This run uses the ASAP7 PDK with modified .lib files. The gates' delay, capacitance and power values were changed, so the results differ from those of the original ASAP7. The other PDK files (.lef, .gds, wire RC) are unchanged.

File: config.mk
export PLATFORM = asap7
export DESIGN_NAME = mmio_periph
export DESIGN_NICKNAME = d
export VERILOG_FILES = /design/src/rtl/mmio_periph_pkg.sv /design/src/rtl/mmio_periph_kb_fifo.sv /design/src/rtl/mmio_periph.sv
export SDC_FILE = /design/constraint.sdc
export NUM_CORES = 1
export LEC_CHECK = 0
export BC_NLDM_LIB_FILES = /design/modified/asap7sc7p5t_AO_RVT_FF_nldm_211120.lib /design/modified/asap7sc7p5t_INVBUF_RVT_FF_nldm_220122.lib /design/modified/asap7sc7p5t_OA_RVT_FF_nldm_211120.lib /design/modified/asap7sc7p5t_SIMPLE_RVT_FF_nldm_211120.lib /design/modified/asap7sc7p5t_SEQ_RVT_FF_nldm_220123.lib
export BUFFER_PORTS_ARGS = -buffer_cell BUFx2_ASAP7_75t_R
export CAP_MARGIN = 30
export CORE_MARGIN = 2
export CORE_UTILIZATION = 59
export CORNER = BC
export CTS_CLUSTER_SIZE = 20
export DETAILED_ROUTE_END_ITERATION = 12
export PLACE_DENSITY = 0.89
export SLEW_MARGIN = 0
export SYNTH_ARGS = -nofsm -noshare
export SYNTH_HDL_FRONTEND = slang
export SYNTH_SLANG_ARGS = --single-unit
File: constraint.sdc
# times in ps, capacitances in fF
create_clock -name clk -period 567 [get_ports clk]
set_input_delay 85.05 -clock clk [delete_from_list [all_inputs] [get_ports clk]]
set_output_delay 85.05 -clock clk [all_outputs]
set_load 10 [all_outputs]
File: src/rtl/mmio_periph_pkg.sv
// Register map, status bit positions and reset constants for the mmio_periph block.
package mmio_periph_pkg;

    localparam logic [15:0] OFF_SCROLL    = 16'h0000;
    localparam logic [15:0] OFF_CURSOR    = 16'h0004;
    localparam logic [15:0] OFF_KB_STATUS = 16'h0008;
    localparam logic [15:0] OFF_KB_DATA   = 16'h000C;
    localparam logic [15:0] OFF_KB_CTRL   = 16'h0010;
    localparam logic [15:0] OFF_TIMER     = 16'h0014;
    localparam logic [15:0] OFF_LEDR      = 16'h0018;
    localparam logic [15:0] OFF_HEX_BASE  = 16'h0020;

    localparam int ST_NEMPTY  = 0;
    localparam int ST_FULL    = 1;
    localparam int ST_OVF     = 2;
    localparam int ST_CNT_LSB = 8;

    localparam int CTRL_FLUSH   = 0;
    localparam int CTRL_OVF_CLR = 1;

    localparam logic [6:0] HEX_BLANK = 7'h7F;

endpackage

File: src/rtl/mmio_periph_kb_fifo.sv
// Keyboard scancode FIFO: circular buffer with wrapping pointers and an explicit count.
module kb_fifo #(
    parameter int KB_DEPTH = 16,
    parameter int KB_W     = 8
) (
    input  logic                          clk,
    input  logic                          rst_n,
    input  logic                          i_push,
    input  logic                          i_pop,
    input  logic                          i_flush,
    input  logic [KB_W-1:0]               i_data,
    output logic [KB_W-1:0]               o_head,
    output logic                          o_empty,
    output logic                          o_full,
    output logic [$clog2(KB_DEPTH):0]     o_count
);

    localparam int AW = $clog2(KB_DEPTH);

    logic [KB_W-1:0] r_mem [KB_DEPTH];
    logic [AW-1:0]   r_wptr;
    logic [AW-1:0]   r_rptr;
    logic [AW:0]     r_count;
    logic            w_do_push;
    logic            w_do_pop;

    assign o_empty = (r_count == '0);
    assign o_full  = (r_count == (AW+1)'(KB_DEPTH));
    assign o_count = r_count;
    assign o_head  = r_mem[r_rptr];

    // A pop frees a slot in the same cycle, so a full FIFO still accepts a push alongside it.
    assign w_do_pop  = i_pop && !o_empty;
    assign w_do_push = i_push && (!o_full || w_do_pop);

    always_ff @(posedge clk) begin
        if (!rst_n) begin
            r_wptr  <= '0;
            r_rptr  <= '0;
            r_count <= '0;
        end else if (i_flush) begin
            r_wptr  <= '0;
            r_rptr  <= '0;
            r_count <= '0;
        end else begin
            if (w_do_push) r_wptr <= r_wptr + AW'(1);
            if (w_do_pop)  r_rptr <= r_rptr + AW'(1);
            case ({w_do_push, w_do_pop})
                2'b10:   r_count <= r_count + (AW+1)'(1);
                2'b01:   r_count <= r_count - (AW+1)'(1);
                default: r_count <= r_count;
            endcase
        end
    end

    always_ff @(posedge clk) begin
        if (rst_n && !i_flush && w_do_push) r_mem[r_wptr] <= i_data;
    end

endmodule

File: src/rtl/mmio_periph.sv
// Memory-mapped peripheral register block: VGA scroll/cursor, 7-seg, LEDs, cycle timer, keyboard FIFO.
module mmio_periph
    import mmio_periph_pkg::*;
#(
    parameter int NUM_HEX  = 6,
    parameter int LED_W    = 10,
    parameter int KB_DEPTH = 16,
    parameter int KB_W     = 8
) (
    input  logic                   clk,
    input  logic                   rst_n,
    input  logic                   cpu_sel,
    input  logic [15:0]            cpu_addr,
    input  logic                   cpu_we,
    input  logic                   cpu_re,
    input  logic [31:0]            cpu_wrdata,
    output logic [31:0]            cpu_rddata,
    input  logic                   kb_valid,
    input  logic [KB_W-1:0]        kb_data,
    output logic [31:0]            vga_extra_line_cnt,
    output logic [15:0]            vga_cursor_x,
    output logic [15:0]            vga_cursor_y,
    output logic [7*NUM_HEX-1:0]   hex,
    output logic [LED_W-1:0]       ledr
);

    localparam int AW = $clog2(KB_DEPTH);

    logic [31:0]              r_scroll;
    logic [15:0]              r_cur_x;
    logic [15:0]              r_cur_y;
    logic [31:0]              r_timer;
    logic [LED_W-1:0]         r_ledr;
    logic [NUM_HEX-1:0][6:0]  r_hex;
    logic                     r_ovf;
    logic [31:0]              r_rddata;

    logic [15:0]      w_off;
    logic             w_wr;
    logic             w_rd;
    logic             w_hex_hit;
    logic             w_pop;
    logic             w_flush;
    logic             w_ovf_clr;
    logic             w_ovf_evt;
    logic [31:0]      w_rdval;
    logic [KB_W-1:0]  w_head;
    logic             w_empty;
    logic             w_full;
    logic [AW:0]      w_count;
    logic             w_unused;

    assign w_unused  = ^cpu_addr[1:0];
    assign w_off     = {cpu_addr[15:2], 2'b00};
    assign w_wr      = cpu_sel && cpu_we;
    // A simultaneous write wins; the read side then neither pops nor returns data.
    assign w_rd      = cpu_sel && cpu_re && !cpu_we;
    assign w_hex_hit = (w_off[15:5] == OFF_HEX_BASE[15:5]) && (int'(w_off[4:2]) < NUM_HEX);

    assign w_pop     = w_rd && (w_off == OFF_KB_DATA);
    assign w_flush   = w_wr && (w_off == OFF_KB_CTRL) && cpu_wrdata[CTRL_FLUSH];
    assign w_ovf_clr = w_wr && (w_off == OFF_KB_CTRL) && cpu_wrdata[CTRL_OVF_CLR];
    assign w_ovf_evt = kb_valid && w_full && !w_pop && !w_flush;

    kb_fifo #(
        .KB_DEPTH (KB_DEPTH),
        .KB_W     (KB_W)
    ) u_kb_fifo (
        .clk     (clk),
        .rst_n   (rst_n),
        .i_push  (kb_valid),
        .i_pop   (w_pop),
        .i_flush (w_flush),
        .i_data  (kb_data),
        .o_head  (w_head),
        .o_empty (w_empty),
        .o_full  (w_full),
        .o_count (w_count)
    );

    always_comb begin
        w_rdval = '0;
        case (w_off)
            OFF_SCROLL:    w_rdval = r_scroll;
            OFF_CURSOR:    w_rdval = {r_cur_y, r_cur_x};
            OFF_KB_STATUS: begin
                w_rdval[ST_NEMPTY]            = !w_empty;
                w_rdval[ST_FULL]              = w_full;
                w_rdval[ST_OVF]               = r_ovf;
                w_rdval[ST_CNT_LSB +: 8]      = 8'(w_count);
            end
            OFF_KB_DATA:   w_rdval[KB_W-1:0] = w_empty ? '0 : w_head;
            OFF_TIMER:     w_rdval = r_timer;
            OFF_LEDR:      w_rdval[LED_W-1:0] = r_ledr;
            default:       w_rdval = '0;
        endcase
        for (int i = 0; i < NUM_HEX; i++) begin
            if (w_hex_hit && (w_off[4:2] == 3'(i))) w_rdval[6:0] = r_hex[i];
        end
    end

    always_ff @(posedge clk) begin
        if (!rst_n) begin
            r_rddata <= '0;
        end else if (cpu_re) begin
            r_rddata <= w_rd ? w_rdval : '0;
        end
    end

    always_ff @(posedge clk) begin
        if (!rst_n) begin
            r_scroll <= '0;
            r_cur_x  <= '0;
            r_cur_y  <= '0;
            r_ledr   <= '0;
            r_hex    <= {NUM_HEX{HEX_BLANK}};
        end else if (w_wr) begin
            case (w_off)
                OFF_SCROLL: r_scroll <= cpu_wrdata;
                OFF_CURSOR: {r_cur_y, r_cur_x} <= cpu_wrdata;
                OFF_LEDR:   r_ledr <= cpu_wrdata[LED_W-1:0];
                default:    ;
            endcase
            for (int i = 0; i < NUM_HEX; i++) begin
                if (w_hex_hit && (w_off[4:2] == 3'(i))) r_hex[i] <= cpu_wrdata[6:0];
            end
        end
    end

    always_ff @(posedge clk) begin
        if (!rst_n)                            r_timer <= '0;
        else if (w_wr && w_off == OFF_TIMER)   r_timer <= cpu_wrdata;
        else                                   r_timer <= r_timer + 32'd1;
    end

    // Set wins over clear so an overflow coinciding with a clear is not lost.
    always_ff @(posedge clk) begin
        if (!rst_n)         r_ovf <= 1'b0;
        else if (w_ovf_evt) r_ovf <= 1'b1;
        else if (w_ovf_clr) r_ovf <= 1'b0;
    end

    assign cpu_rddata         = r_rddata;
    assign vga_extra_line_cnt = r_scroll;
    assign vga_cursor_x       = r_cur_x;
    assign vga_cursor_y       = r_cur_y;
    assign hex                = r_hex;
    assign ledr               = r_ledr;

endmodule

File: asap7_excerpts/config.mk
# From asap7/config.mk (excerpt)
# The design's config.mk overrides what is set with ?=.
export DONT_USE_CELLS          = *x1p*_ASAP7* *xp*_ASAP7*
export DONT_USE_CELLS          += SDF* ICG*
export PLACE_DENSITY ?= 0.60
export MIN_ROUTING_LAYER       ?= M2
export MIN_CLK_ROUTING_LAYER   ?= M4
export MAX_ROUTING_LAYER       ?= M7
File: asap7_excerpts/tech.lef
# From asap7/lef/asap7_tech_1x_201209.lef (excerpt)
LAYER M2
  TYPE ROUTING ;
  DIRECTION HORIZONTAL ;
  WIDTH 0.018 ;
  PITCH 0.045 0.036 ;
END M2
LAYER M3
  TYPE ROUTING ;
  DIRECTION VERTICAL ;
  PITCH 0.036 ;
  WIDTH 0.018 ;
END M3
LAYER M4
  TYPE ROUTING ;
  DIRECTION HORIZONTAL ;
  PITCH 0.048 ;
  WIDTH 0.024 ;
END M4
LAYER M5
  TYPE ROUTING ;
  DIRECTION VERTICAL ;
  PITCH 0.048 ;
  WIDTH 0.024 ;
END M5
LAYER M6
  TYPE ROUTING ;
  DIRECTION HORIZONTAL ;
  PITCH 0.064 ;
  WIDTH 0.032 ;
END M6
LAYER M7
  TYPE ROUTING ;
  DIRECTION VERTICAL ;
  PITCH 0.064 ;
  WIDTH 0.032 ;
  TYPE ROUTING ;
  DIRECTION VERTICAL ;
END M7
# From asap7/lef/asap7sc7p5t_28_R_1x_220121a.lef (excerpt)
SITE asap7sc7p5t
  CLASS CORE ;
  SIZE 0.054 BY 0.270 ;
END asap7sc7p5t
File: asap7_excerpts/setRC.tcl
# From asap7/setRC.tcl (excerpt)
# kohm/um and fF/um, for estimates until the routed wires are extracted.
set_layer_rc -layer M2 -resistance 4.62311E-02 -capacitance 1.84542E-01
set_layer_rc -layer M3 -resistance 3.63251E-02 -capacitance 1.53955E-01
set_layer_rc -layer M4 -resistance 2.03083E-02 -capacitance 1.89434E-01
set_layer_rc -layer M5 -resistance 1.93005E-02 -capacitance 1.71593E-01
set_layer_rc -layer M6 -resistance 1.18619E-02 -capacitance 1.76146E-01
set_layer_rc -layer M7 -resistance 1.25311E-02 -capacitance 1.47030E-01
set_wire_rc -signal -resistance 3.23151E-02 -capacitance 1.73323E-01
set_wire_rc -clock -resistance 5.13971E-02 -capacitance 1.44549E-01
File: asap7_excerpts/modified/cells.lib
/* modified .lib: these are not the original PDK's values */
/* Excerpt of the modified library that the flow read. It holds, for a selection of cell families,
   the type with the most total area after synthesis (run 1). Some cells of the worst setup path
   after synthesis (run 1) are included. Delay tables are given for some arcs of that path, cut to
   the rows and columns near its slews and loads. Of an arc's conditions, only those that set its
   delay on the path are kept. The other tables are samples, cut to their first index points. Units
   and nominal conditions, the same in each file, are given once. Other cells, attributes and tables
   are omitted. */
/* /design/modified/asap7sc7p5t_AO_RVT_FF_nldm_211120.lib (modified) */
library (asap7sc7p5t_AO_RVT_FF_nldm_211120) {
  delay_model : table_lookup;
  capacitive_load_unit (1,ff);
  leakage_power_unit : "1pW";
  time_unit : "1ps";
  voltage_unit : "1V";
  input_threshold_pct_fall : 50;
  input_threshold_pct_rise : 50;
  nom_voltage : 0.77;
  output_threshold_pct_fall : 50;
  output_threshold_pct_rise : 50;
  slew_lower_threshold_pct_fall : 10;
  slew_lower_threshold_pct_rise : 10;
  slew_upper_threshold_pct_fall : 90;
  slew_upper_threshold_pct_rise : 90;
  lu_table_template (delay_template_7x7_x1) {
    variable_1 : input_net_transition;
    variable_2 : total_output_net_capacitance;
  }
  power_lut_template (power_template_7x7_x1) {
    variable_1 : input_transition_time;
    variable_2 : total_output_net_capacitance;
  }
  cell (AO21x1_ASAP7_75t_R) {
    area : 0.08748;
    leakage_power () {
      value : 82.8353;
    }
    pin (Y) {
      direction : output;
      function : "(A1 * A2) + (B)";
      max_capacitance : 46.08;
      timing () {
        related_pin : "A1";
        timing_sense : positive_unate;
        timing_type : combinational;
        cell_rise (delay_template_7x7_x1) {
          index_1 ("5, 10");
          index_2 ("0.72, 1.44, 2.88");
          values ( \
            "14.7666, 17.4907, 22.37", \
            "15.818, 18.5466, 23.4194" \
          );
        }
      }
      internal_power () {
        related_pin : "B";
        when : "(!A1 * !A2)";
        rise_power (power_template_7x7_x1) {
          index_1 ("5, 10");
          index_2 ("0.72, 1.44");
          values ( \
            "0.123317, 0.129119", \
            "0.117396, 0.12217" \
          );
        }
      }
    }
    pin (A1) {
      direction : input;
      capacitance : 0.440206;
      rise_capacitance : 0.440206;
      fall_capacitance : 0.434234;
    }
    pin (A2) {
      direction : input;
      capacitance : 0.450263;
      rise_capacitance : 0.450263;
      fall_capacitance : 0.450141;
    }
    pin (B) {
      direction : input;
      capacitance : 0.450469;
      rise_capacitance : 0.445041;
      fall_capacitance : 0.450469;
    }
  }
}
/* /design/modified/asap7sc7p5t_INVBUF_RVT_FF_nldm_220122.lib (modified) */
library (asap7sc7p5t_INVBUF_RVT_FF_nldm_211120) {
  lu_table_template (delay_template_7x7_x1) {
    variable_1 : input_net_transition;
    variable_2 : total_output_net_capacitance;
  }
  cell (BUFx2_ASAP7_75t_R) {
    area : 0.0729;
    leakage_power () {
      value : 131.338;
    }
    pin (Y) {
      direction : output;
      function : "A";
      max_capacitance : 92.16;
    }
    pin (A) {
      direction : input;
      capacitance : 0.438552;
      rise_capacitance : 0.438552;
      fall_capacitance : 0.438297;
    }
  }
  cell (BUFx3_ASAP7_75t_R) {
    area : 0.08748;
    pin (Y) {
      direction : output;
      function : "A";
      max_capacitance : 92.16;
      timing () {
        related_pin : "A";
        timing_sense : positive_unate;
        timing_type : combinational;
        cell_fall (delay_template_7x7_x1) {
          index_1 ("5, 10, 20");
          index_2 ("5.76, 11.52");
          values ( \
            "21.4527, 27.6897", \
            "23.5435, 29.783", \
            "27.5548, 33.8109" \
          );
        }
      }
    }
    pin (A) {
      direction : input;
      capacitance : 0.52707;
      rise_capacitance : 0.526958;
      fall_capacitance : 0.52707;
    }
  }
  cell (INVx1_ASAP7_75t_R) {
    area : 0.04374;
    leakage_power () {
      value : 33.5947;
    }
    pin (Y) {
      direction : output;
      function : "!A";
      max_capacitance : 46.08;
      timing () {
        related_pin : "A";
        timing_sense : negative_unate;
        timing_type : combinational;
        cell_fall (delay_template_7x7_x1) {
          index_1 ("40, 80, 160");
          index_2 ("0.72, 1.44, 2.88, 5.76");
          values ( \
            "11.0342, 15.3597, 22.0593, 32.1549", \
            "13.6952, 19.4995, 28.3448, 42.0397", \
            "16.5717, 24.3138, 36.1822, 54.0956" \
          );
        }
      }
    }
    pin (A) {
      direction : input;
      capacitance : 0.581159;
      rise_capacitance : 0.581126;
      fall_capacitance : 0.581159;
    }
  }
}
/* /design/modified/asap7sc7p5t_OA_RVT_FF_nldm_211120.lib (modified) */
library (asap7sc7p5t_OA_RVT_FF_nldm_211120) {
  lu_table_template (delay_template_7x7_x1) {
    variable_1 : input_net_transition;
    variable_2 : total_output_net_capacitance;
  }
  cell (OA211x2_ASAP7_75t_R) {
    area : 0.11664;
    leakage_power () {
      value : 116.462;
    }
    pin (Y) {
      direction : output;
      function : "(A1 * B * C) + (A2 * B * C)";
      max_capacitance : 92.16;
    }
    pin (A1) {
      direction : input;
      capacitance : 0.481638;
      rise_capacitance : 0.477609;
      fall_capacitance : 0.481638;
    }
    pin (A2) {
      direction : input;
      capacitance : 0.507673;
      rise_capacitance : 0.50736;
      fall_capacitance : 0.507673;
    }
    pin (B) {
      direction : input;
      capacitance : 0.388945;
      rise_capacitance : 0.388945;
      fall_capacitance : 0.382959;
    }
    pin (C) {
      direction : input;
      capacitance : 0.398062;
      rise_capacitance : 0.398062;
      fall_capacitance : 0.390836;
    }
  }
  cell (OA21x2_ASAP7_75t_R) {
    area : 0.10206;
    pin (Y) {
      direction : output;
      function : "(A1 * B) + (A2 * B)";
      max_capacitance : 92.16;
      timing () {
        related_pin : "B";
        timing_sense : positive_unate;
        timing_type : combinational;
        when : "(A1 * !A2)";
        cell_rise (delay_template_7x7_x1) {
          index_1 ("10, 20, 40");
          index_2 ("1.44, 2.88, 5.76");
          values ( \
            "16.7959, 19.2942, 23.5857", \
            "18.553, 21.0478, 25.3426", \
            "21.2787, 23.8386, 28.1974" \
          );
        }
      }
    }
    pin (A1) {
      direction : input;
      capacitance : 0.550338;
      rise_capacitance : 0.543007;
      fall_capacitance : 0.550338;
    }
    pin (A2) {
      direction : input;
      capacitance : 0.577156;
      rise_capacitance : 0.577156;
      fall_capacitance : 0.577095;
    }
    pin (B) {
      direction : input;
      capacitance : 0.566326;
      rise_capacitance : 0.566326;
      fall_capacitance : 0.560034;
    }
  }
}
/* /design/modified/asap7sc7p5t_SIMPLE_RVT_FF_nldm_211120.lib (modified) */
library (asap7sc7p5t_SIMPLE_RVT_FF_nldm_250407) {
  lu_table_template (delay_template_7x7) {
    variable_1 : input_net_transition;
    variable_2 : total_output_net_capacitance;
  }
  power_lut_template (power_template_7x7) {
    variable_1 : input_transition_time;
    variable_2 : total_output_net_capacitance;
  }
  cell (AND2x2_ASAP7_75t_R) {
    area : 0.08748;
    cell_leakage_power : 132.515;
    leakage_power () {
      value : 132.515;
    }
    pin (Y) {
      direction : output;
      function : "(A * B)";
      max_capacitance : 92.16;
      timing () {
        related_pin : "B";
        timing_sense : positive_unate;
        timing_type : combinational;
        cell_rise (delay_template_7x7) {
          index_1 ("5, 10, 20");
          index_2 ("1.44, 2.88, 5.76");
          values ( \
            "20.5192, 24.0602, 30.1488", \
            "22.5704, 26.0961, 32.2036", \
            "26.3303, 29.8542, 35.9905" \
          );
        }
      }
    }
    pin (A) {
      direction : input;
      capacitance : 0.407179;
      rise_capacitance : 0.407179;
      fall_capacitance : 0.39905;
    }
    pin (B) {
      direction : input;
      capacitance : 0.415448;
      rise_capacitance : 0.41482;
      fall_capacitance : 0.415448;
    }
  }
  cell (FAx1_ASAP7_75t_R) {
    area : 0.20412;
    cell_leakage_power : 190.513;
    leakage_power () {
      value : 190.513;
    }
    pin (CON) {
      direction : output;
      function : "(!A * !B) + (!A * !CI) + (!B * !CI)";
      max_capacitance : 46.08;
      timing () {
        related_pin : "CI";
        timing_sense : negative_unate;
        timing_type : combinational;
        when : "(!A * B)";
        cell_rise (delay_template_7x7) {
          index_1 ("10, 20, 40");
          index_2 ("0.72, 1.44, 2.88");
          values ( \
            "18.1782, 22.9452, 32.2484", \
            "21.9379, 26.6835, 35.9963", \
            "28.1059, 33.8765, 43.7432" \
          );
        }
      }
    }
    pin (SN) {
      direction : output;
      function : "(A * B * !CI) + (A * !B * CI) + (!A * B * CI) + (!A * !B * !CI)";
      max_capacitance : 46.08;
    }
    pin (A) {
      direction : input;
      capacitance : 1.59376;
      rise_capacitance : 1.59376;
      fall_capacitance : 1.59229;
    }
    pin (B) {
      direction : input;
      capacitance : 1.74874;
      rise_capacitance : 1.74619;
      fall_capacitance : 1.74874;
    }
    pin (CI) {
      direction : input;
      capacitance : 1.28801;
      rise_capacitance : 1.28625;
      fall_capacitance : 1.28801;
    }
  }
  cell (NAND2x1_ASAP7_75t_R) {
    area : 0.08748;
    cell_leakage_power : 75.9437;
    leakage_power () {
      value : 75.9437;
    }
    pin (Y) {
      direction : output;
      function : "(!A) + (!B)";
      max_capacitance : 46.08;
      timing () {
        related_pin : "A";
        timing_sense : negative_unate;
        timing_type : combinational;
        cell_rise (delay_template_7x7) {
          index_1 ("5, 10");
          index_2 ("0.72, 1.44");
          values ( \
            "8.76308, 11.0256", \
            "10.6152, 12.8913" \
          );
        }
      }
      internal_power () {
        related_pin : "B";
        rise_power (power_template_7x7) {
          index_1 ("5, 10");
          index_2 ("0.72, 1.44, 2.88");
          values ( \
            "0.297841, 0.325636, 0.351069", \
            "0.271648, 0.295764, 0.323814" \
          );
        }
      }
    }
    pin (A) {
      direction : input;
      capacitance : 0.841604;
      rise_capacitance : 0.841604;
      fall_capacitance : 0.815342;
    }
    pin (B) {
      direction : input;
      capacitance : 0.842829;
      rise_capacitance : 0.841573;
      fall_capacitance : 0.842829;
    }
  }
  cell (NOR2x1_ASAP7_75t_R) {
    area : 0.08748;
    cell_leakage_power : 43.1205;
    leakage_power () {
      value : 43.1205;
    }
    pin (Y) {
      direction : output;
      function : "(!A * !B)";
      max_capacitance : 46.08;
      timing () {
        related_pin : "A";
        timing_sense : negative_unate;
        timing_type : combinational;
        cell_rise (delay_template_7x7) {
          index_1 ("5, 10");
          index_2 ("0.72, 1.44, 2.88");
          values ( \
            "6.10934, 7.81028, 11.1371", \
            "7.20671, 8.96194, 12.3054" \
          );
        }
      }
    }
    pin (A) {
      direction : input;
      capacitance : 0.904235;
      rise_capacitance : 0.873783;
      fall_capacitance : 0.904235;
    }
    pin (B) {
      direction : input;
      capacitance : 0.916478;
      rise_capacitance : 0.916478;
      fall_capacitance : 0.914851;
    }
  }
  cell (OR4x1_ASAP7_75t_R) {
    area : 0.10206;
    cell_leakage_power : 73.7533;
    leakage_power () {
      value : 73.7533;
    }
    pin (Y) {
      direction : output;
      function : "(A) + (B) + (C) + (D)";
      max_capacitance : 46.08;
    }
    pin (A) {
      direction : input;
      capacitance : 0.538683;
      rise_capacitance : 0.538683;
      fall_capacitance : 0.537412;
    }
    pin (B) {
      direction : input;
      capacitance : 0.503189;
      rise_capacitance : 0.493758;
      fall_capacitance : 0.503189;
    }
    pin (C) {
      direction : input;
      capacitance : 0.502114;
      rise_capacitance : 0.491726;
      fall_capacitance : 0.502114;
    }
    pin (D) {
      direction : input;
      capacitance : 0.516963;
      rise_capacitance : 0.505669;
      fall_capacitance : 0.516963;
    }
  }
  cell (OR5x1_ASAP7_75t_R) {
    area : 0.11664;
    pin (Y) {
      direction : output;
      function : "(A) + (B) + (C) + (D) + (E)";
      max_capacitance : 46.08;
      timing () {
        related_pin : "C";
        timing_sense : positive_unate;
        timing_type : combinational;
        cell_fall (delay_template_7x7) {
          index_1 ("10, 20");
          index_2 ("0.72, 1.44");
          values ( \
            "49.394, 54.5109", \
            "52.2833, 57.3959" \
          );
        }
      }
    }
    pin (A) {
      direction : input;
      capacitance : 0.465219;
      rise_capacitance : 0.465219;
      fall_capacitance : 0.463658;
    }
    pin (B) {
      direction : input;
      capacitance : 0.428432;
      rise_capacitance : 0.419089;
      fall_capacitance : 0.428432;
    }
    pin (C) {
      direction : input;
      capacitance : 0.426789;
      rise_capacitance : 0.416992;
      fall_capacitance : 0.426789;
    }
    pin (D) {
      direction : input;
      capacitance : 0.427122;
      rise_capacitance : 0.416564;
      fall_capacitance : 0.427122;
    }
    pin (E) {
      direction : input;
      capacitance : 0.460552;
      rise_capacitance : 0.449322;
      fall_capacitance : 0.460552;
    }
  }
  cell (XOR2x2_ASAP7_75t_R) {
    area : 0.16038;
    cell_leakage_power : 261.815;
    leakage_power () {
      value : 261.815;
    }
    pin (Y) {
      direction : output;
      function : "(A * !B) + (!A * B)";
      max_capacitance : 92.16;
      timing () {
        related_pin : "B";
        timing_sense : non_unate;
        timing_type : combinational;
        cell_rise (delay_template_7x7) {
          index_1 ("5, 10");
          index_2 ("1.44, 2.88");
          values ( \
            "35.1593, 39.0343", \
            "37.5803, 41.4663" \
          );
        }
      }
    }
    pin (A) {
      direction : input;
      capacitance : 0.766786;
      rise_capacitance : 0.707414;
      fall_capacitance : 0.766786;
    }
    pin (B) {
      direction : input;
      capacitance : 0.83294;
      rise_capacitance : 0.83294;
      fall_capacitance : 0.827904;
    }
  }
}
/* /design/modified/asap7sc7p5t_SEQ_RVT_FF_nldm_220123.lib (modified) */
library (asap7sc7p5t_SEQ_RVT_FF_nldm_220123) {
  lu_table_template (delay_template_7x7) {
    variable_1 : input_net_transition;
    variable_2 : total_output_net_capacitance;
  }
  power_lut_template (passive_power_template_7x1) {
    variable_1 : input_transition_time;
  }
  cell (DFFHQNx1_ASAP7_75t_R) {
    area : 0.2916;
    leakage_power () {
      value : 242.624;
    }
    pin (QN) {
      direction : output;
      function : "IQN";
      max_capacitance : 46.08;
      timing () {
        related_pin : "CLK";
        timing_sense : non_unate;
        timing_type : rising_edge;
        cell_rise (delay_template_7x7) {
          index_1 ("5, 10, 20");
          index_2 ("0.72, 1.44, 2.88");
          values ( \
            "47.932, 52.6624, 60.3967", \
            "50.1655, 54.8394, 62.5825", \
            "53.8062, 58.5395, 66.2724" \
          );
        }
      }
    }
    pin (CLK) {
      direction : input;
      capacitance : 0.52201;
      rise_capacitance : 0.517449;
      fall_capacitance : 0.52201;
      internal_power () {
        when : "(!D * !QN)";
        fall_power (passive_power_template_7x1) {
          index_1 ("5, 10");
          values ( \
            "0.678842, 0.673363" \
          );
        }
      }
    }
    pin (D) {
      direction : input;
      capacitance : 0.62135;
      rise_capacitance : 0.62135;
      fall_capacitance : 0.619256;
    }
    ff (IQN,IQNN) {
      clocked_on : "CLK";
      next_state : "!D";
    }
  }
}
# results with the modified .lib
After elaboration in Yosys (flattened, before gate mapping) --
Memory sizes are Yosys's and may differ from the RTL's. A register that Yosys moved wholly into a read port is not among the register bits. Cells that the tools add are included.
Cells by class: $add $sub $neg 5, magnitude comparators 1, equality and inequality tests 15, multiplexer cells 21, bitwise logic cells 1, reduce and logical (&&, ||, !) cells 43
Operators by type and width (number):
- $mux W32 | 2
- $pmux W16 S3 | 1
- $eq A14 B3 Y1 const B | 3
- $mux W7 | 6
- $add A32 B1 Y32 const B | 1
- $eq A14 B2 Y1 const B | 2
- $pmux W5 S5 | 1
- $pmux W6 S4 | 1
- $logic_and A1 B1 Y1 | 22
- $pmux W3 S6 | 1
- $reduce_and A2 Y1 | 9
- $logic_not A16 Y1 | 1
- $eq A14 B1 Y1 const B | 1
- $eq A11 B1 Y1 const B | 1
- $pmux W2 S5 | 1
- $pmux W5 S2 | 1
- $add A4 B1 Y4 const B | 2
- $mux W4 | 2
- $mux W8 | 1
- $eq A3 B2 Y1 const B | 2
- $eq A3 B3 Y1 const B | 2
- $add A5 B1 Y5 const B | 1
- $eq A5 B5 Y1 const B | 1
- $logic_not A1 Y1 | 5
- 12 further kinds | 16
Storage, ports and cells: flip-flop bits (word level) 194, RAM bits 128, input port bits 62, output and inout port bits 148, logic and storage cells 103, memories kept 1
Memory list:
- u_kb_fifo.r_mem | depth 16, width 8, read ports 1, clocked after Yosys merged registers in 1, wr ports 1, line mmio_periph_kb_fifo.sv:20 | logic [KB_W-1:0] r_mem [KB_DEPTH];

Longest topological paths before layout --
Gate-level depths: netlist (run 1).
depth in word-level cells 10, gate-level depth with buffers 13, mapped depth without buffers 10

Cells and area by module --
From an unflattened synthesis (run 1), not the netlist that was laid out.
Unflattened totals: cell total of the unflattened synthesis 1970, area, all modules 240.380 um^2
Modules (own cells, without submodules):
- mmio_periph | instances 1, cells an instance 1166, area each 139.983 um^2, sequential area each 52.780 um^2
- kb_fifo | instances 1, cells an instance 804, area each 100.398 um^2, sequential area each 42.282 um^2

Worst setup path before layout (run 1) --
OpenSTA, ideal clock, no wires.
path type input port to flip-flop, start point input cpu_addr[11], end point register u_kb_fifo.r_count[3], in the netlist u_kb_fifo.o_count[3], library setup time 21.7 ps, arrival 461.8 ps, data required time 545.3 ps, path slack 83.4 ps, stages on the path 13, buffers on the path 3, cell sequence OR4x1 BUFx3 OR4x1 BUFx3 OR5x1 BUFx2 FAx1 INVx1 FAx1 OR2x2 OA21x2 XOR2x2 AND2x2
Between the ends: word-level cells in the longest chain between the ends 7, elaborated cells on any way between the ends 13, classes of those cells 4 x eq/ne; 1 x mux; 8 x reduce/logical
Ends and longest elaborated chain:
- from (decl) | line mmio_periph.sv:13 | input logic [15:0] cpu_addr,
- $eq A14 B2 Y1 | line mmio_periph.sv:60 | assign w_pop = w_rd && (w_off == OFF_KB_DATA);
- $logic_and A1 B1 Y1 | line mmio_periph.sv:60
- $logic_and A1 B1 Y1 | line mmio_periph_kb_fifo.sv:33 | assign w_do_pop = i_pop && !o_empty;
- $logic_or A1 B1 Y1 | line mmio_periph_kb_fifo.sv:34 | assign w_do_push = i_push && (!o_full || w_do_pop);
- $logic_and A1 B1 Y1 | line mmio_periph_kb_fifo.sv:34
- $eq A2 B1 Y1 / $eq A2 B2 Y1 (equally long branches) | line mmio_periph_kb_fifo.sv:48 | case ({w_do_push, w_do_pop})
- $pmux W5 S2 / $reduce_bool A2 Y1 (equally long branches)
- to (signal assigned) | line mmio_periph_kb_fifo.sv:49 | 2'b10: r_count <= r_count + (AW+1)'(1);
- to (signal assigned) | line mmio_periph_kb_fifo.sv:50 | 2'b01: r_count <= r_count - (AW+1)'(1);
- to (signal assigned) | line mmio_periph_kb_fifo.sv:51 | default: r_count <= r_count;
- to (decl) | line mmio_periph_kb_fifo.sv:23 | logic [AW:0] r_count;
Parallel ways exist; a longest one is shown, timed or not. A chain may end at the register's enable or synchronous reset.

Worst setup path in the final report (run 1) --
start point register r_timer[3], end point register r_timer[18]
Between the ends: word-level cells in the longest chain between the ends 2
Ends and longest elaborated chain:
- from (decl) | line mmio_periph.sv:32 | logic [31:0] r_timer;
- from (signal assigned) | line mmio_periph.sv:132 | else if (w_wr && w_off == OFF_TIMER) r_timer <= cpu_wrdata;
- from (signal assigned) | line mmio_periph.sv:133 | else r_timer <= r_timer + 32'd1;
- $add A32 B1 Y32 | line mmio_periph.sv:133
- $mux W32 | line mmio_periph.sv:132
Every way passes these cells.

The excerpt's cells in the synthesized netlist (run 1) --
Instances and area:
- DFFHQNx1 | number 326, area 95.062 um^2
- AO21x1 | number 213, area 18.633 um^2
- NAND2x1 | number 205, area 17.933 um^2
- OA211x2 | number 152, area 17.729 um^2
- NOR2x1 | number 187, area 16.359 um^2
- BUFx2 | number 154, area 11.227 um^2
- INVx1 | number 229, area 10.016 um^2
- AND2x2 | number 72, area 6.299 um^2
- OA21x2 | number 53, area 5.409 um^2
- OR4x1 | number 39, area 3.980 um^2
- XOR2x2 | number 10, area 1.604 um^2
- OR5x1 | number 9, area 1.050 um^2
- BUFx3 | number 5, area 0.437 um^2
- FAx1 | number 2, area 0.408 um^2
- types not in the excerpt (25) | number 260, area 31.522 um^2
- total | number 1916, area 237.669 um^2

Worst setup path after synthesis (run 1), arc by arc --
OpenSTA, ideal clock, no wires.
Start of the path: path type input port to flip-flop, input arrival 85.0 ps
Arcs:
- OR4x1 | arc D->Y, edge in and out fall->fall, slew at the input 0.0 ps, fanout 1, output load 0.53 fF, cell delay 38.5 ps
- BUFx3 | arc A->Y, edge in and out fall->fall, slew at the input 14.4 ps, fanout 9, output load 5.91 fF, cell delay 25.5 ps
- OR4x1 | arc B->Y, edge in and out fall->fall, slew at the input 17.1 ps, fanout 1, output load 0.53 fF, cell delay 40.9 ps
- BUFx3 | arc A->Y, edge in and out fall->fall, slew at the input 14.9 ps, fanout 10, output load 6.06 fF, cell delay 25.8 ps
- OR5x1 | arc C->Y, edge in and out fall->fall, slew at the input 17.4 ps, fanout 1, output load 0.44 fF, cell delay 49.5 ps
- BUFx2 | arc A->Y, edge in and out fall->fall, slew at the input 16.1 ps, fanout 4, output load 3.90 fF, cell delay 26.7 ps
- FAx1 | arc CI->CON, edge in and out fall->rise, slew at the input 16.9 ps, fanout 2, output load 1.07 fF, cell delay 23.1 ps
- INVx1 | arc A->Y, edge in and out rise->fall, slew at the input 41.9 ps, fanout 2, output load 1.82 fF, cell delay 17.3 ps
- FAx1 | arc CI->CON, edge in and out fall->rise, slew at the input 21.5 ps, fanout 2, output load 1.04 fF, cell delay 24.6 ps
- OR2x2 | arc A->Y, edge in and out rise->rise, slew at the input 41.6 ps, fanout 1, output load 0.57 fF, cell delay 35.1 ps
- OA21x2 | arc B->Y, edge in and out rise->rise, slew at the input 10.5 ps, fanout 1, output load 0.83 fF, cell delay 15.8 ps
- XOR2x2 | arc B->Y, edge in and out rise->rise, slew at the input 7.2 ps, fanout 1, output load 0.41 fF, cell delay 33.5 ps
- AND2x2 | arc B->Y, edge in and out rise->rise, slew at the input 9.6 ps, fanout 1, output load 0.62 fF, cell delay 20.4 ps
End of the path: arrival 461.8 ps, data required time 545.3 ps, path slack 83.4 ps

# results with the modified .lib
==> results of run 1 <==
## cells in the final DEF (no fill, tap or decap), types with 27 or more instances in the layout
cell and instances:
INVx1 229, OR3x1 41, AND2x2 72, OA21x2 53, AO21x1 213, NAND2x1 205
BUFx8 43, OR4x1 39, OAI22x1 39, BUFx2 208, BUFx3 32, DFFHQNx1 325
OA211x2 152, OR2x2 27, AND3x1 41, NOR2x1 187
## final timing paths
kind                 endpoint  slack [ps]  depth (start not counted)
setup / recovery  r_timer[18]         112                          6
hold / removal    r_timer[26]           8                          2
setup reg to reg  r_timer[18]         112                          6
hold reg to reg       hex[35]          58                          2
## critical path, stage by stage, from the launching register on
cell      delay, ps
DFFHQNx1         67
OR5x1            76
OR5x1            86
OR5x1            81
OR4x1            62
XOR2x2           45
OA211x2          19
## through the flow
step	area [um^2]	hold WS, ps	total power (uW)
2_1_floorplan	238	55.9	1070
3_3_place_gp	247	57.5	1090
3_5_place_dp	247	57.6	1090
4_1_cts	260	3.56	1990
5_1_grt	260	0.255	2040
6_report	260	7.83	1990
## cells by family after synthesis
kind of cell / after synthesis
AO/OA/AOI/OAI: 535
XOR/XNOR: 16
flip-flops: 326
buffers and inverters: 390
AND/OR/NAND/NOR: 647
adder cells (fa/ha/maj): 2
## state kept, by name, indices dropped and copies added (netlist names), named ones only
signal and cells:
u_kb_fifo.r_rptr 4, r_ovf 1, vga_extra_line_cnt 32, u_kb_fifo.o_count 5, cpu_rddata 32, vga_cursor_x 16, u_kb_fifo.r_mem 128, hex 42
u_kb_fifo.r_wptr 4, ledr 10, vga_cursor_y 16, r_timer 32
## layout make-up
cell class	count	area [um^2]	share of cell area (%)
sequential	326	95.1	36.6
timing repair buffer	228	17.1	6.58
inverter	229	10.0	3.85
tap	146	4.26	1.64
multi-input combinational	1200	121	46.4
clock inverter	5	0.423	0.163
clock buffer	76	12.4	4.76
## layer usage
layer / track usage, % / vias to the layer above / wire [um]
M3: 23.3 / 1450 / 2780
M1: - / 6706 / -
M6: 0 / 0 / 0
M4: 3.22 / 233 / 802
M2: 26.2 / 9383 / 1930
M5: 2.88 / 0 / 230
M7: 0 / - / 0
## timing repair
| item | 4_1_cts | 5_1_grt |
|---|---|---|
| setup buffers | 0 | 0 |
| hold endpoints to repair | 0 | 2 |
| hold buffers | 0 | 1 |
## where the power goes
part           leakage [uW]  switching, uW  internal (uW)  total (uW)
Clock                0.0167            320            604         924
Sequential           0.0770           29.6            871         901
Combinational         0.134           72.2           96.3         169
Total                 0.228            422           1570        1990
==> impl_metrics.json, run 1 <==
{
  "status": "finished clean",
  "drv_cap": 0,
  "synth_cell_type_count": 39,
  "synthXorXnorAreaFrac_pct": 1.08,
  "finalCoreUtilization_pct": 66.0,
  "startpoint": "r_timer[3]",
  "synth-seq-cells": 326,
  "overflow": 0,
  "critPathKind": "reg2reg",
  "synth_compound_area_share_pct": 24.5,
  "setup_viol": 0,
  "clock_path_buffers": 3,
  "critPathMaxFanout": 8,
  "syn_to_final_growth_pct": 9.35,
  "start_util_pct": 60.4,
  "synth_common_cells": "DFFHQNx1, INVx1, AO21x1, NAND2x1, NOR2x1",
  "hold_violations": 0,
  "first_pass_iters": 4,
  "grt_usage_pct": 11.4,
  "p_leak_uw": 0.228,
  "fin_nets": 2096,
  "layout_setup_ws_ps": 112,
  "synthArstFlopShare_pct": 0,
  "io_pins": 210,
  "wl_mm": 5.74,
  "finalSetupTns_ps": 0,
  "synth_comb_area_leader": "simple AND/OR/NAND/NOR gates",
  "fin_cells": 2210,
  "core_um2": 394,
  "die_w_um": 24.1,
  "synth_most_common_cell": "DFFHQNx1",
  "drtAntennaViolNets": 0,
  "ys_seq_area_share_pct": 40.0,
  "synthSimpleGateAreaFrac_pct": 25.0,
  "fmax_mhz": 2200,
  "finClkSkew_ps": 7.13,
  "yosysWarnings": 1,
  "synth_area_um2": 238,
  "finalMaxSlewViolations": 0,
  "rows": 73,
  "grt_first_pass_wirelength_mm": 8.71,
  "finalCriticalPeriod_ps": 455,
  "numPortBuffers": 207,
  "power_per_cell_area_nw_per_um2": 7670,
  "vias": 17800,
  "post_cts_resized": 0,
  "ir_worst_vdd_mv": 2.56,
  "dp_slack_ps": 65.4,
  "synth.area.top_cells": "DFFHQNx1, AO21x1, NAND2x1",
  "endpoint_kind": "register",
  "min_from": "cpu_wrdata[26]",
  "synth_fa_ha_area_share_pct": 0.172,
  "cts_sinks": 326,
  "synth_top_cell_by_area": "DFFHQNx1",
  "layout-drive-gt1-share_pct": 32.7,
  "antenna_cells": 0,
  "dp_hpwl_mm": 4.10,
  "synth_fp_nets": 1980,
  "via_per_inst": 8.04,
  "wl_per_cell_um": 2.60,
  "cp.required_ps": 649,
  "synth-main-ff-cell": "DFFHQNx1",
  "r2r_start": "r_timer[3]",
  "arrival_ps": 537,
  "maxSlewHeadroom_pct": 42.1,
  "cts.clk_slew.worst_paths_ps": 15,
  "cts_buffers": 47,
  "grt_max_degree": 82,
  "drt_iter0_drc": 486,
  "syn_avg_cell_area_um2": 0.124,
  "cts_tree": "done",
  "hold_path.class": "in2reg",
  "chipHeight_um": 24.1,
  "rsz0062_at_grt": "false",
  "clock_latency_ps": 98,
  "dpl.cell_count": 2128,
  "cts_htree_levels": 2,
  "drc": 0,
  "grt_pass1_vias": 15800,
  "worst_pin_slew_ps": 185,
  "gp_congestion": 0.578,
  "fin_crit_sh_pct": 80.2,
  "synthCells": 1916,
  "nFillCells": 1856,
  "root_buffer": "BUFx4",
  "dieArea_um2": 579,
  "cp-start-kind": "register",
  "synth_top_cell_area_share_pct": 40.0
}
No activity file was read; power rests on OpenSTA's default activity.
==> run 2: changes to the inputs <==
- clock period: 567 -> 430 ps (I/O delays scaled with it)
# results with the modified .lib
==> run 2 against run 1 <==
  * Maximum frequency up 13%
  * First-iteration DRC count up 7.0%
  * Die area unchanged
  * Routed wire length up 3.7%
  * Largest power group is now sequential cells
  * Sequential cell count unchanged
  * Critical path depth up 2
  * Count of clock-buffer cells in the layout unchanged
==> impl_metrics.json, run 2 (same netlist as run 1, synthesis figures left out) <==
{
  "drtAntennaViolNets": 0,
  "finalCriticalPeriod_ps": 403,
  "vias": 18600,
  "layout-drive-gt1-share_pct": 36.3,
  "rsz0062_at_grt": "false",
  "slowest_stage": "OR5x1",
  "via_per_inst": 7.99,
  "crit_chain": "OR5x1 -> OR5x1 -> BUFx3 -> OR4x1 -> OR3x1 -> XNOR2x2 -> NOR2x1 -> OA21x2",
  "cts_setup_buffers": 0,
  "p_leak_uw": 0.242,
  "cts_sinks": 326,
  "m3_usage_pct": 23.8,
  "cts_htree_levels": 2,
  "dieArea_um2": 579,
  "maxSlewHeadroom_pct": 51.8,
  "rows": 73,
  "post_cts_resized": 0,
  "cp.required_ps": 520,
  "core_um2": 394,
  "max_flop_register": "u_kb_fifo.r_mem",
  "hold_buffers": 49,
  "chipHeight_um": 24.1,
  "grt_pass1_vias": 16500,
  "finClkSkew_ps": 8.20,
  "finalCoreUtilization_pct": 68.4,
  "cpMostUsedCell": "OR5x1",
  "dp_hpwl_mm": 4.17,
  "critPathTopFamily": "simple AND/OR/NAND/NOR gates",
  "clock_latency_ps": 100,
  "antenna_cells": 0,
  "die_w_um": 24.1,
  "fin_nets": 2211,
  "hold_path.class": "in2reg",
  "cts_buffers": 46,
  "drv_cap": 0,
  "grt_first_pass_wirelength_mm": 8.92,
  "final_common_cell": "DFFHQNx1",
  "cp_num_buf_inv": 1,
  "io_pins": 210,
  "power_per_cell_area_nw_per_um2": 9680,
  "final_cell_mix": "DFFHQNx1, BUFx2, INVx1, AO21x1, NAND2x1",
  "start_util_pct": 60.4,
  "numPortBuffers": 207,
  "hold_violations": 0,
  "endpoint_kind": "register",
  "m4_usage_pct": 3.12,
  "syn_to_final_growth_pct": 13.4,
  "cts.clk_slew.worst_paths_ps": 15,
  "cts_tree": "done",
  "largest_register_ffs": 128,
  "cp-start-kind": "register",
  "grt_usage_pct": 11.7,
  "overflow": 0,
  "fin_total_pwr_uw": 2610,
  "wl_per_cell_um": 2.56,
  "dpl.cell_count": 2179,
  "root_buffer": "BUFx4",
  "grtUsagem2_pct": 26.5,
  "worst_pin_slew_ps": 154,
  "critPathKind": "reg2reg",
  "clock_path_buffers": 3,
  "ir_worst_vdd_mv": 3.24,
  "grt_max_degree": 93,
  "wl_mm": 5.95,
  "critPathMaxFanout": 6,
  "gp_congestion": 0.589,
  "fin_crit_sh_pct": 93.8,
  "status": "finished clean",
  "fmax_mhz": 2480,
  "critical_path.max_stage_delay_ps": 72,
  "arrival_ps": 493,
  "fin_cells": 2327,
  "setup_viol": 0,
  "first_pass_iters": 4,
  "finalMaxSlewViolations": 0,
  "drc": 0,
  "top_usage_layer": "M2",
  "drt_iter0_drc": 520
}
run 2: cell types whose count changed in the layout (fill, tap and decap cells not counted), sizes merged:
cell     delta
BUF       +116
CKINVDC     +1
run 2: layout make-up:
cell class	count	area (um^2)
Timing Repair Buffer	344	27.0
Tap cell	146	4.26
Sequential cell	326	95.1
Fill cell	1828	124
Clock inverter	6	0.758
Multi-Input combinational cell	1200	121
Inverter	229	10.0
Clock buffer	76	11.8
run 2: per-stage QoR:
step                instance area (um^2)  setup TNS, ps  hold slack, ps  setup slack (ps)
floorplan                            238          -21.0            55.9             -21.0
global route                         270              0           0.994              19.9
detailed placement                   252          -22.0            57.5             -13.1
finish                               270              0            7.66              26.6
CTS                                  268              0           0.141              34.1
global placement                     252          -5.83            57.6             -5.83
run 2: routing by layer:
metal	up-vias	wire, um
M5	0	260
M6	0	0
M1	6938	-
M4	257	798
M2	9785	1990
M3	1605	2900
M7	-	0
run 2: worst reg2reg max path, stage delays in order (launching register included):
cell      delay, ps
DFFHQNx1         55
OR5x1            72
OR5x1            73
BUFx3            32
OR4x1            57
OR3x1            49
XNOR2x2          34
NOR2x1            7
OA21x2           15
run 2: final timing paths:
check	from	endpoint	slack, ps	cells past startpoint
max	r_timer[4]	r_timer[23]	27	8
min	rst_n	r_timer[19]	8	2
max reg2reg	r_timer[4]	r_timer[23]	27	8
min reg2reg	hex[35]	hex[35]	59	2
run 2: report_power, final:
| part | switching [uW] | total, uW | internal, uW |
|---|---|---|---|
| logic | 102 | 244 | 142 |
| registers | 37.9 | 1190 | 1150 |
| clock network | 426 | 1180 | 753 |
==> run 3: changes to the inputs <==
- CORE_ASPECT_RATIO: unset -> 0.6
# results with the modified .lib
==> run 3 against run 2 <==
  * Maximum frequency fell by 1.1%
  * Count of clock-buffer cells in the layout fell by 52
  * Clock power fell by 28%
  * Final cell count fell by 4.3%
  * Worst hold slack improved by 3.8 ps
  * Non-clock buffer count fell by 40
  * Total power fell by 13%
  * Die area rose by 0.92%
  * Routed wire length rose by 3.9%
  * Sequential share of layout area rose by 1.2 points
  * Combinational power barely moved
  * Critical path depth fell by 1
  * Largest power group unchanged
==> impl_metrics.json, run 3 (same netlist as run 1, synthesis figures left out) <==
{
  "cts.clk_slew.worst_paths_ps": 20,
  "dieArea_um2": 585,
  "hold_path.class": "in2reg",
  "endpoint_kind": "register",
  "cts_setup_buffers": 0,
  "maxSlewHeadroom_pct": 33.8,
  "finalCriticalPeriod_ps": 408,
  "power_per_cell_area_nw_per_um2": 8730,
  "worst_pin_slew_ps": 212,
  "cp.required_ps": 504,
  "p_sw_share_pct": 23.1,
  "arrival_ps": 482,
  "overflow": 0,
  "core_um2": 390,
  "grt_usage_pct": 12.1,
  "final_design_area_no_fill_um2": 261,
  "critPathMaxFanout": 7,
  "layout_setup_ws_ps": 21.9,
  "whs_ps": 11.5,
  "grt_max_degree": 93,
  "p_int_uw": 1750,
  "min_from": "kb_data[2]",
  "cts_buffers": 20,
  "critPathTopFamily": "simple AND/OR/NAND/NOR gates",
  "largest_register_ffs": 128,
  "nFillCells": 1865,
  "io_pins": 210,
  "final_cell_mix": "DFFHQNx1, BUFx2, INVx1, AO21x1, NAND2x1",
  "cp-start-kind": "register",
  "drtAntennaViolNets": 0,
  "numPortBuffers": 207,
  "finalSetupTns_ps": 0,
  "switchingPower_uw": 527,
  "clock_path_buffers": 3,
  "cts_htree_levels": 1,
  "wl_m4_mm": 1.15,
  "root_buffer": "BUFx8",
  "dp_slack_ps": -15.3,
  "share_seq_of_total_power_pct": 52.0,
  "grt_first_pass_wirelength_mm": 9.20,
  "m2_length_mm": 2.02,
  "route.m3.wl_mm": 2.74,
  "clock_latency_ps": 87,
  "hold_violations": 0,
  "wl_per_cell_um": 2.78,
  "cts_tree": "done",
  "vias": 18600,
  "status": "finished clean",
  "startpoint": "r_timer[4]",
  "fin_total_pwr_uw": 2280,
  "drc": 0,
  "p_leak_uw": 0.235,
  "fin_nets": 2145,
  "pwr-share-comb_pct": 10.6,
  "ir_worst_vdd_mv": 3.82,
  "setup_viol": 0,
  "dp_hpwl_mm": 4.58,
  "wl_mm": 6.18,
  "finalMaxSlewViolations": 0,
  "chipHeight_um": 19.5,
  "hold_buffers": 25,
  "antenna_cells": 0,
  "drv_cap": 0,
  "cpMostUsedCell": "OR5x1",
  "fin_crit_sh_pct": 94.9,
  "clkPwrFrac_pct": 37.4,
  "layout-drive-gt1-share_pct": 33.4,
  "die_w_um": 29.9,
  "critical_path.max_stage_delay_ps": 79,
  "fmax_mhz": 2450,
  "rows": 56,
  "post_cts_resized": 0,
  "rsz0062_at_grt": "false",
  "critPathKind": "reg2reg",
  "crit_chain": "OR5x1 -> OR5x1 -> OR3x1 -> OR4x1 -> XNOR2x2 -> NOR2x1 -> OA21x2",
  "finClkSkew_ps": 8.12,
  "grt_pass1_vias": 16300,
  "syn_to_final_growth_pct": 9.82,
  "max_flop_register": "u_kb_fifo.r_mem",
  "slowest_stage": "OR5x1",
  "start_util_pct": 60.9,
  "via_per_inst": 8.37,
  "cts_sinks": 326,
  "gp_congestion": 0.652,
  "dpl_cell_area_um2": 252,
  "r2r_start": "r_timer[4]",
  "final_common_cell": "DFFHQNx1",
  "cp_num_buf_inv": 0,
  "drt_iter0_drc": 603,
  "first_pass_iters": 4
}
## run 3: cell types whose count changed in the layout (fill, tap and decap cells not counted), sizes merged
cell	previous run	this run
BUF	420	328
CKINVDC	1	0
INV	234	232
## run 3: stage by stage
| step | instances | utilization [%] |
|---|---|---|
| 6_report | 2227 | 66.9 |
| 5_1_grt | 2227 | 66.9 |
| 4_1_cts | 2227 | 66.9 |
| 3_5_place_dp | 2175 | 64.6 |
| 3_3_place_gp | 2175 | 64.6 |
| 2_1_floorplan | 1916 | - |
## run 3: worst reg2reg max path, stage by stage (launching register included)
cell and delay (ps):
DFFHQNx1 56, OR5x1 70, OR5x1 80, OR3x1 71, OR4x1 62, XNOR2x2 33
NOR2x1 8, OA21x2 16
## run 3: per-layer routing
layer	GRT usage (%)	share of wire, %	vias to the layer above
M1	-	-	6777
M2	28.3	33	9669
M3	22.5	44	1938
M4	5.49	19	259
M5	3.13	4.4	6
M6	0	0.049	0
M7	0	0	-
## run 3: worst paths after layout
kind	endpoint	slack [ps]	cells past startpoint
worst min-delay path	u_kb_fifo.r_mem[3][2]	11	2
worst max-delay path	r_timer[29]	22	7
worst min register to register	hex[35]	58	2
worst max register to register	r_timer[29]	22	7
## run 3: cell type report
class	count	area (um^2)	share of cell area [%]
Inverter	229	10.0	3.84
Clock buffer	24	6.69	2.56
Clock inverter	3	0.248	0.0950
Multi-Input combinational cell	1200	121	46.2
Timing Repair Buffer	304	24.2	9.28
Sequential cell	326	95.1	36.4
Tap cell	141	4.11	1.58
## run 3: power groups by stage
stage | combinational [uW] | clock (uW) | sequential, uW
after floorplan | 192 | 0 | 1220
after global placement | 228 | 0 | 1220
after detailed placement | 232 | 0 | 1220
after CTS | 239 | 850 | 1180
after global routing | 250 | 881 | 1190
final | 242 | 852 | 1180
